**src/rtl/pixel_bank_writer.sv**
```systemverilog
// Pixel stream to 2x2-interleaved RAM bank writer.
// Raster-order beats are scattered over four banks by row/column parity.
module pixel_bank_writer #(
  parameter int RAM_AW = 13,
  parameter int QN     = 8,
  parameter int IMG_W  = 128,
  parameter int IMG_H  = 128
) (
  input  logic              clk,
  input  logic              rst_n,
  input  logic              start,
  input  logic              s_valid,
  input  logic [QN-1:0]     s_data,
  output logic              s_ready,
  input  logic              ram_busy,
  output logic              wea1,
  output logic              wea2,
  output logic              wea3,
  output logic              wea4,
  output logic              ena1,
  output logic              ena2,
  output logic              ena3,
  output logic              ena4,
  output logic [RAM_AW-1:0] AA1,
  output logic [RAM_AW-1:0] AA2,
  output logic [RAM_AW-1:0] AA3,
  output logic [RAM_AW-1:0] AA4,
  output logic [QN-1:0]     DA1,
  output logic [QN-1:0]     DA2,
  output logic [QN-1:0]     DA3,
  output logic [QN-1:0]     DA4,
  output logic              busy,
  output logic              done
);

  localparam int CW = $clog2(IMG_W);
  localparam int RW = $clog2(IMG_H);
  localparam logic [CW-1:0]     COL_LAST = CW'(IMG_W - 1);
  localparam logic [RW-1:0]     ROW_LAST = RW'(IMG_H - 1);
  localparam logic [CW-1:0]     COL_ONE  = CW'(1);
  localparam logic [RW-1:0]     ROW_ONE  = RW'(1);
  localparam logic [RAM_AW-1:0] ADDR_ONE = RAM_AW'(1);
  localparam logic [RAM_AW-1:0] HALF_W   = RAM_AW'(IMG_W / 2);

  typedef enum logic [1:0] {IDLE, WRITE, DONE} state_t;

  state_t              state;
  logic [CW-1:0]       col;
  logic [RW-1:0]       row;
  logic [RAM_AW-1:0]   base;
  logic [RAM_AW-1:0]   addr;
  logic [3:0]          wen;
  logic [RAM_AW-1:0]   aa [4];
  logic [QN-1:0]       da [4];
  logic                accept;
  logic [1:0]          bank;

  assign s_ready = (state == WRITE) & ~ram_busy;
  assign accept  = s_valid & s_ready;
  assign bank    = {row[0], col[0]};
  assign busy    = (state == WRITE);

  assign wea1 = wen[0];
  assign wea2 = wen[1];
  assign wea3 = wen[2];
  assign wea4 = wen[3];
  assign ena1 = wen[0];
  assign ena2 = wen[1];
  assign ena3 = wen[2];
  assign ena4 = wen[3];
  assign AA1  = aa[0];
  assign AA2  = aa[1];
  assign AA3  = aa[2];
  assign AA4  = aa[3];
  assign DA1  = da[0];
  assign DA2  = da[1];
  assign DA3  = da[2];
  assign DA4  = da[3];

  always_ff @(posedge clk or negedge rst_n) begin
    if (!rst_n) begin
      state <= IDLE;
      col   <= '0;
      row   <= '0;
      base  <= '0;
      addr  <= '0;
      wen   <= '0;
      done  <= 1'b0;
      for (int unsigned k = 0; k < 4; k++) begin
        aa[k] <= '0;
        da[k] <= '0;
      end
    end else begin
      wen  <= '0;
      done <= 1'b0;
      case (state)
        IDLE: begin
          if (start) begin
            state <= WRITE;
            col   <= '0;
            row   <= '0;
            base  <= '0;
            addr  <= '0;
          end
        end
        WRITE: begin
          if (accept) begin
            wen[bank] <= 1'b1;
            aa[bank]  <= addr;
            da[bank]  <= s_data;
            // addr tracks base + col/2; base moves only once per row pair
            if (col == COL_LAST) begin
              col <= '0;
              row <= row + ROW_ONE;
              if (row[0]) begin
                base <= base + HALF_W;
                addr <= base + HALF_W;
              end else begin
                addr <= base;
              end
              if (row == ROW_LAST) begin
                state <= DONE;
                done  <= 1'b1;
              end
            end else begin
              col <= col + COL_ONE;
              if (col[0]) addr <= addr + ADDR_ONE;
            end
          end
        end
        DONE: state <= IDLE;
        default: state <= IDLE;
      endcase
    end
  end

endmodule

```
**config.mk**
```make
export PLATFORM = asap7
export DESIGN_NAME = pixel_bank_writer
export DESIGN_NICKNAME = d
export VERILOG_FILES = /design/src/rtl/pixel_bank_writer.sv
export SDC_FILE = /design/constraint.sdc
export NUM_CORES = 1
export LEC_CHECK = 0
export BUFFER_PORTS_ARGS = -buffer_cell BUFx2_ASAP7_75t_R
export CAP_MARGIN = 10
export CORE_ASPECT_RATIO = 1.1
export CORE_UTILIZATION = 30
export CORNER = TC
export CTS_BUF_LIST = BUFx16f_ASAP7_75t_R
export CTS_CLUSTER_DIAMETER = 8
export DETAILED_ROUTE_END_ITERATION = 16
export SLEW_MARGIN = 20
export SYNTH_ARGS = -nofsm -noshare
export SYNTH_HDL_FRONTEND = slang
export SYNTH_SLANG_ARGS = --single-unit
```
**constraint.sdc**
```tcl
# times in ps, capacitances in fF
create_clock -name clk -period 325 [get_ports clk]
set_input_delay 32.5 -clock clk [delete_from_list [all_inputs] [get_ports clk]]
set_output_delay 32.5 -clock clk [all_outputs]
set_load 2 [all_outputs]
```
After elaboration in Yosys (flattened, before gate mapping)
Index checks and enable logic that the tools add are counted.

cells by class
  multiplexer cells = 35
  $add $sub $neg = 4
  magnitude comparators = 4
  reductions and logical operators = 9
  eq/ne operators = 8
  bitwise logic cells = 4

operators by type and width
  cell                                                      count
  2-to-1 mux 13 bit                                         8
  bitwise mux 52 bit                                        1
  case mux 13 bit (2 select lines)                          2
  2-to-1 mux 7 bit                                          5
  bitwise mux 32 bit                                        1
  case mux 7 bit (2 select lines)                           2
  demux 13 bit (select 2 bit)                               1
  demux 8 bit (select 2 bit)                                1
  adder 7 x 1 -> 7 bit, second input constant               2
  == test 7 bit, second input constant                      2
  adder 13 x 1 -> 13 bit, second input constant             1
  adder 13 x 7 -> 13 bit, second input constant             1
  AND reduction 4 bit                                       3
  2-to-1 mux 2 bit                                          4
  2-to-1 mux 4 bit                                          2
  2-to-1 mux 8 bit                                          1
  inequality test 2 x 1 -> 1 bit, second input constant     3
  2-to-1 mux 1 bit                                          5
  case mux 2 bit (2 select lines)                           1
  greater-or-equal comparator 3 bit, second input constant  1
  < comparator 2 x 3 -> 1 bit, second input constant        1
  < comparator 3 x 1 -> 1 bit, second input constant        1
  inequality test 3 x 1 -> 1 bit, second input constant     1
  inverter 2 -> 3 bit                                       1
  other kinds (11)                                          13

storage, ports and cells
  word-level logic and storage cells = 79
  flip-flop bits (word level) = 131
  output and inout port bits = 95

Logic depth before layout (Yosys ltp)
Gate-level depths: netlist of run 1.

  depth after elaboration = 6
  mapped depth = 9

Worst setup path before layout of run 1
No wires, ideal clock.

  path kind = flip-flop to flip-flop
  from = reg col[0]
  to = reg aa, in the netlist AA2[0]
  slack = 1.0 ps
  stages on the path, launching flop included = 7
  buffers on the path = 1
  data required time = 306.1 ps
  arrival = 305.2 ps
  cells stage by stage = DFFASRHQNx1 > INVx1 > AND5x1 > NAND2x1 > INVx2 > BUFx2 > OA21x2

on the way
  cells in the longest elaborated chain, start to end = 6
  elaborated cells on any way between the ends = 7

RTL lines
  item                                                                                                           line  RTL
  from (decl)                                                                                                    48    logic [CW-1:0] col;
  from (signal assigned)                                                                                         126   col <= col + COL_ONE;
  inverter 2 -> 3 bit (implied by the code) (*)                                                                  109   aa[bank] <= addr;
  greater-or-equal comparator 3 bit (implied by the code) / < comparator 3 x 1 -> 1 bit (equally long branches)  109
  logical AND 1 bit (implied by the code)                                                                        109
  2-to-1 mux 13 bit (implied by the code)                                                                        109
  demux 13 bit (select 2 bit) (*)                                                                                109
  bitwise mux 52 bit (*)                                                                                         109
  to (signal, indexed assignment)                                                                                109
  to (decl)                                                                                                      53    logic [RAM_AW-1:0] aa [4];

Every way passes the cells marked *; elsewhere a longest branch is shown, timed or not.
A chain may end at the register's enable or synchronous reset.

Worst setup path after layout of run 1
  from = reg row[0]
  to = reg aa, in the netlist AA1[5]

on the way
  cells in the longest elaborated chain, start to end = 6
  elaborated cells on any way between the ends = 7

RTL lines
  item                                                                                                           line  RTL
  from (decl)                                                                                                    49    logic [RW-1:0] row;
  from (signal assigned)                                                                                         114   row <= row + ROW_ONE;
  inverter 2 -> 3 bit (implied by the code) (*)                                                                  109
  greater-or-equal comparator 3 bit (implied by the code) / < comparator 3 x 1 -> 1 bit (equally long branches)  109
  logical AND 1 bit (implied by the code)                                                                        109
  2-to-1 mux 13 bit (implied by the code)                                                                        109
  demux 13 bit (select 2 bit) (*)                                                                                109
  bitwise mux 52 bit (*)                                                                                         109

Marked as above.

==> results of run 1 <==
==> layout by cell type, fill, tap and decap left out, types with 7 or more instances in the layout <==
master       count
AND2x2          27
AND3x1          27
AO21x1          54
BUFx16f         17
BUFx2          108
BUFx3           33
DFFASRHQNx1    125
INVx1          119
INVx2           11
NAND2x1         68
NOR2x1          10
OA21x2          66
OAI21x1          8
OR3x1           13
OR4x1            7
TIEHIx1        125
XNOR2x2          7
==> layer usage <==
metal	vias up	track usage (%)	part of all wire, %
M1	2320	-	-
M2	3489	14.3	39
M3	308	12.9	50
M4	86	1.95	6.9
M5	0	2.19	4.0
M6	0	0	0
M7	-	0	0
==> power by group through the flow <==
| stage | Combinational (W) | Clock (W) | Sequential, W |
|---|---|---|---|
| finish | 0.000424 | 0.000588 | 0.000508 |
| global route | 0.000448 | 0.000611 | 0.000512 |
| CTS | 0.000430 | 0.000595 | 0.000509 |
| detailed placement | 0.000428 | 0 | 0.000514 |
| global placement | 0.000426 | 0 | 0.000514 |
| floorplan | 0.000298 | 0 | 0.000506 |
==> cells by family (layout without fill, tap and decap cells) <==
| group | count (synthesis) | count (layout) |
|---|---|---|
| compound gates | 151 | 151 |
| xor+xnor | 8 | 8 |
| buf+inv | 164 | 299 |
| flops | 125 | 125 |
| other cells | 1 | 125 |
| simple gates | 167 | 167 |
==> sequential cells by signal, summed over array words and instances (netlist names) <==
name	count
col	7
AA2	13
addr	13
DA3	8
DA1	8
done	1
AA4	13
state	2
wen	4
AA1	13
DA2	8
AA3	13
DA4	8
base	7
row	7
==> what timing repair did <==
action / in CTS / in global routing
endpoints found under the hold margin: 43 / 0
setup buffers: 0 / 0
hold buffers: 2 / 0
==> cell type report <==
| cell class | instances | area [sq um] | area share (%) |
|---|---|---|---|
| clock buffer | 17 | 5.45 | 4.87 |
| tap | 132 | 3.85 | 3.44 |
| timing repair buffer | 146 | 11.5 | 10.3 |
| tie | 125 | 5.47 | 4.89 |
| multi-input combinational | 326 | 31.8 | 28.4 |
| clock inverter | 15 | 1.02 | 0.912 |
| sequential | 125 | 47.4 | 42.4 |
| inverter | 121 | 5.37 | 4.80 |
==> stage by stage <==
stage                     util [%]  power (W)  area, sq um  hold slack (ps)  worst slack (ps)
after detailed placement      36.2   0.000943          105             55.1              26.3
after CTS                     38.5    0.00153          112             1.97              17.8
after global placement        36.2   0.000940          105             54.9              29.1
after floorplan                  -   0.000804         93.5             11.3             0.957
after global routing          38.5    0.00157          112             2.81              4.07
final                         38.5    0.00152          112             1.76              15.9
==> worst max path at each step <==
stage	end	slack, ps	cells past startpoint
3_3_place_gp	AA2[11]	29	5
6_report	AA1[5]	16	5
2_1_floorplan	AA2[0]	1	6
3_5_place_dp	AA1[9]	26	5
4_1_cts	AA1[11]	18	5
5_1_grt	AA1[11]	4	5
==> impl_metrics.tcl, run 1 <==
set metrics [dict create \
    cts_sinks 125 \
    cp_num_buf_inv 3 \
    die_area_sq_um 366 \
    seqPwrFrac_pct 33.4 \
    netlist_area_sq_um 88.1 \
    worstSetupPathType "reg -> reg" \
    hpwl_um 1380 \
    synth.largest_area_cell "DFFASRHQNx1" \
    cellLeakagePower_nw 85.3 \
    fp.dieW_um 18.3 \
    antenna_cells 0 \
    overflow 0 \
    clk_pin_slew_ps 11 \
    synth-xor-area-share_pct 1.46 \
    synth_fa_ha_area_share_pct 0 \
    cts_inserted_buffers 17 \
    initial_core_util_pct 30.3 \
    p_sw_share_pct 32.0 \
    synth_comb_area_leader "compound AO/OA/AOI/OAI gates" \
    grt_pass1_vias 5747 \
    rows 66 \
    die_height_um 20.0 \
    yosysWarnings 1 \
    grt_util_all_layers_pct 6.41 \
    power.switching_w 0.000487 \
    internal_power_w 0.00103 \
    via_per_inst 6.16 \
    numPortBuffers 107 \
    fin_skew_ps 9.36 \
    max_stage_delay_ps 96 \
    syn_avg_cell_area_sq_um 0.143 \
    gp_congestion 0.553 \
    synthFlopType "DFFASRHQNx1" \
    drtIter0Drc 154 \
    finalCritPeriodShare_pct 95.1 \
    rr_worst_depth 5 \
    m2_length_um 745 \
    min_period_ps 309 \
    root_buffer "BUFx16f" \
    cp.required_ps 363 \
    layout-drive-gt1-share_pct 32.9 \
    synth_compound_area_share_pct 17.6 \
    finalHoldViolations 0 \
    endpoint_kind "register" \
    power.density_mw_per_mm2 13600 \
    ir_drop_uv 6480 \
    synth-async-reset-ratio_pct 100 \
    fmax_mhz 3230 \
    seq_area_frac_synth_pct 53.8 \
    synth_cell_type_count 31 \
    rr_endpoint "AA1[5]" \
    ios 108 \
    clkPwrFrac_pct 38.7 \
    grt_pass1_wl_um 2980 \
    htree_num_levels 4 \
    coreArea_sq_um 291 \
    m3WireLength_um 942 \
    critical-path-top-delay-family "buffers and inverters" \
    setup_viol 0 \
    drt-total-wl_um 1890 \
    path_cells "INVx1 > OR3x1 > INVx2 > BUFx6f > OA21x2" \
    final_cells 1007 \
    vias 6203 \
    synthCells 616 \
    synthTopCellsByCount "125 x DFFASRHQNx1, 116 x INVx1, 68 x NAND2x1, 66 x OA21x2, 54 x AO21x1" \
    dp_cells 973 \
    rsz0062_at_grt "no" \
    r2r_start "row[0]" \
    crit_start "row[0]" \
    firstDrtPassIters 4 \
    start_kind "register" \
    hold_class "in -> async" \
    nets 875 \
    syn2layout_area_growth_pct 27.0 \
    cp.arrival_ps 347 \
    final_max_slew_viol_count 0 \
    insertion_delay_ps 64 \
    synthDominantCellAreaShare_pct 53.8 \
    maxSlewHeadroom_pct 53.3 \
    wl_m4_um 130 \
    drv_cap 0 \
    synth_area_leaders "DFFASRHQNx1 54%, OA21x2 7.6%, NAND2x1 6.8%, INVx1 5.8%, AO21x1 5.4%" \
    routedWlPerCell_um 1.88 \
    tightest_slew_ps 149 \
    synth_most_common_cell "DFFASRHQNx1" \
    power_frac_comb_pct 27.9 \
    critPathSlowestCell "DFFASRHQNx1" \
    synth_seq_cells 125 \
    cts.repair.resized 0 \
    cts_tree "built" \
    path_max_fanout 27 \
    yosys.area_share.simple_pct 17.0 \
    grt_max_degree 46 \
    drc 0 \
    clock_path_buffers 2 \
    ant_nets 0 \
    fillers 1472 \
    setup-tns-final_ps 0 \
    reg2reg_slack_ps 16 \
    outcome "finished clean" \
]
Note: power is estimated with default switching activity, not from simulation.
==> run 2, diff against run 1 <==
- CORE_UTILIZATION: 30 -> 52
- PLACE_DENSITY: default -> 0.78
- SETUP_SLACK_MARGIN: default -> 50.0
==> run 2 against run 1 <==
Combinational power rose by 4%. Flip-flop and latch count did not move. Hold slack improved by 1.7 ps. Non-clock buffer count rose by 18. Sequential share of layout area fell by 1.4 points. Global-route usage rose by 4.0 points. Fmax rose by 7.4%.
==> impl_metrics.tcl, run 2 (synthesized netlist as in run 1, its figures left out) <==
set metrics [dict create \
    critPathSlowestCell "DFFASRHQNx1" \
    drt-total-wl_um 1940 \
    outcome "finished clean" \
    fin_skew_ps 9.10 \
    root_buffer "BUFx16f" \
    final_max_slew_viol_count 0 \
    fp.dieW_um 14.4 \
    drc 0 \
    gp_congestion 0.602 \
    die_area_sq_um 226 \
    syn2layout_area_growth_pct 31.4 \
    tightest_slew_ps 152 \
    antenna_cells 0 \
    die_height_um 15.7 \
    layout-drive-gt1-share_pct 36.7 \
    power_w 0.00154 \
    overflow 0 \
    max_stage_delay_ps 75 \
    endpoint_kind "register" \
    finalHoldViolations 0 \
    cts_tree "built" \
    cts_inserted_buffers 17 \
    via_per_inst 6.66 \
    setup_viol 0 \
    routedWlPerCell_um 1.93 \
    drv_cap 0 \
    final_util_pct 69.4 \
    worst_hold_slack_ps 3.47 \
    power.density_mw_per_mm2 13300 \
    start_kind "register" \
    initial_core_util_pct 52.8 \
    vias 6693 \
    numPortBuffers 107 \
    cts_sinks 125 \
    worstSetupPathType "reg -> reg" \
    grt_util_all_layers_pct 10.4 \
    clkPwrFrac_pct 38.2 \
    path_max_fanout 5 \
    rows 50 \
    fmax_mhz 3470 \
    grt_pass1_vias 6047 \
    path_cells "OR5x1 > OR3x1 > BUFx3 > AND2x4 > OA211x2 > AO221x1" \
    ant_nets 0 \
    maxSlewHeadroom_pct 52.4 \
    finalCritPeriodShare_pct 88.6 \
    cp.arrival_ps 335 \
    internal_power_w 0.00104 \
    nets 905 \
    power_frac_comb_pct 28.7 \
    grt_pass1_wl_um 3010 \
    hpwl_um 1340 \
    firstDrtPassIters 4 \
    hold_class "in -> reg" \
    clock_path_buffers 2 \
    layout_common_cells "125 x DFFASRHQNx1, 125 x TIEHIx1, 118 x INVx1, 107 x BUFx2, 66 x OA21x2" \
    htree_num_levels 4 \
    drtIter0Drc 122 \
    insertion_delay_ps 61 \
    grt_max_degree 46 \
    ios 108 \
    clk_pin_slew_ps 12 \
    seqPwrFrac_pct 33.1 \
    cp.required_ps 372 \
    rsz0062_at_grt "yes" \
    setup-tns-final_ps 0 \
    power.switching_w 0.000494 \
    coreArea_sq_um 167 \
    ir_drop_uv 5610 \
    cellLeakagePower_nw 96.0 \
    min_period_ps 288 \
    p_sw_share_pct 32.2 \
]
==> run 2: worst max-delay path, delay by kind of cell, from the launching register on <==
kind	cells	cell delay, ps
AO/OA/AOI/OAI	2	66
buffers and inverters	1	24
flip-flops	1	75
AND/OR/NAND/NOR	3	107
==> run 2: layer usage <==
metal  global-route usage, %  vias to the layer above  wire length, um
M7                         0                        -                0
M6                         0                        0                0
M5                      3.34                        0               82
M4                      2.93                       83              232
M3                      22.4                      560             1030
M2                      22.1                     3669              602
M1                         -                     2381                -
==> run 2: metrics by stage <==
step | instance area [sq um] | setup slack (ps) | cells
floorplan | 95.3 | 11.4 | 740
global placement | 104 | 20.1 | 932
global route | 116 | 31.8 | 1005
detailed placement | 104 | 11.6 | 932
CTS | 114 | 28.8 | 992
finish | 116 | 37.2 | 1005
==> run 2: power groups by stage <==
stage          Sequential [W]  Combinational (W)  Clock, W
2_1_floorplan        0.000507           0.000307         0
3_3_place_gp         0.000512           0.000423         0
3_5_place_dp         0.000514           0.000428         0
4_1_cts              0.000508           0.000436  0.000588
5_1_grt              0.000511           0.000460  0.000606
6_report             0.000508           0.000441  0.000587
==> run 2: timing repair <==
| action | 4_1_cts | 5_1_grt |
|---|---|---|
| endpoints found under the hold margin | 39 | 0 |
| pin swaps | 11 | 13 |
| hold buffers | 1 | 0 |
| gates resized for setup | 22 | 12 |
| cloned | 10 | 2 |
| setup buffers | 17 | 11 |
| setup endpoints to repair | 100 | 99 |
==> run 2: path summary, 6_finish.rpt <==
check | startpoint | end | slack [ps] | cells after the start
max | col[0] | addr[6] | 37 | 6
min | start | state[0] | 3 | 3
max reg2reg | col[0] | addr[6] | 37 | 6
min reg2reg | base[12] | base[12] | 58 | 1
max in group asynchronous | rst_n | base[8] | 196 | 3
min in group asynchronous | rst_n | AA4[8] | 6 | 2
==> run 2: layout make-up <==
cell class / instances / area (sq um)
repair buffers: 164 / 13.6
clock inverters: 15 / 1.04
fillers: 750 / 51.1
multi-input cells: 328 / 33.4
well taps: 100 / 2.92
clock buffers: 17 / 5.45
inverters: 121 / 5.66
repair inverters: 10 / 0.933
flip-flops and latches: 125 / 47.4
tie cells: 125 / 5.47
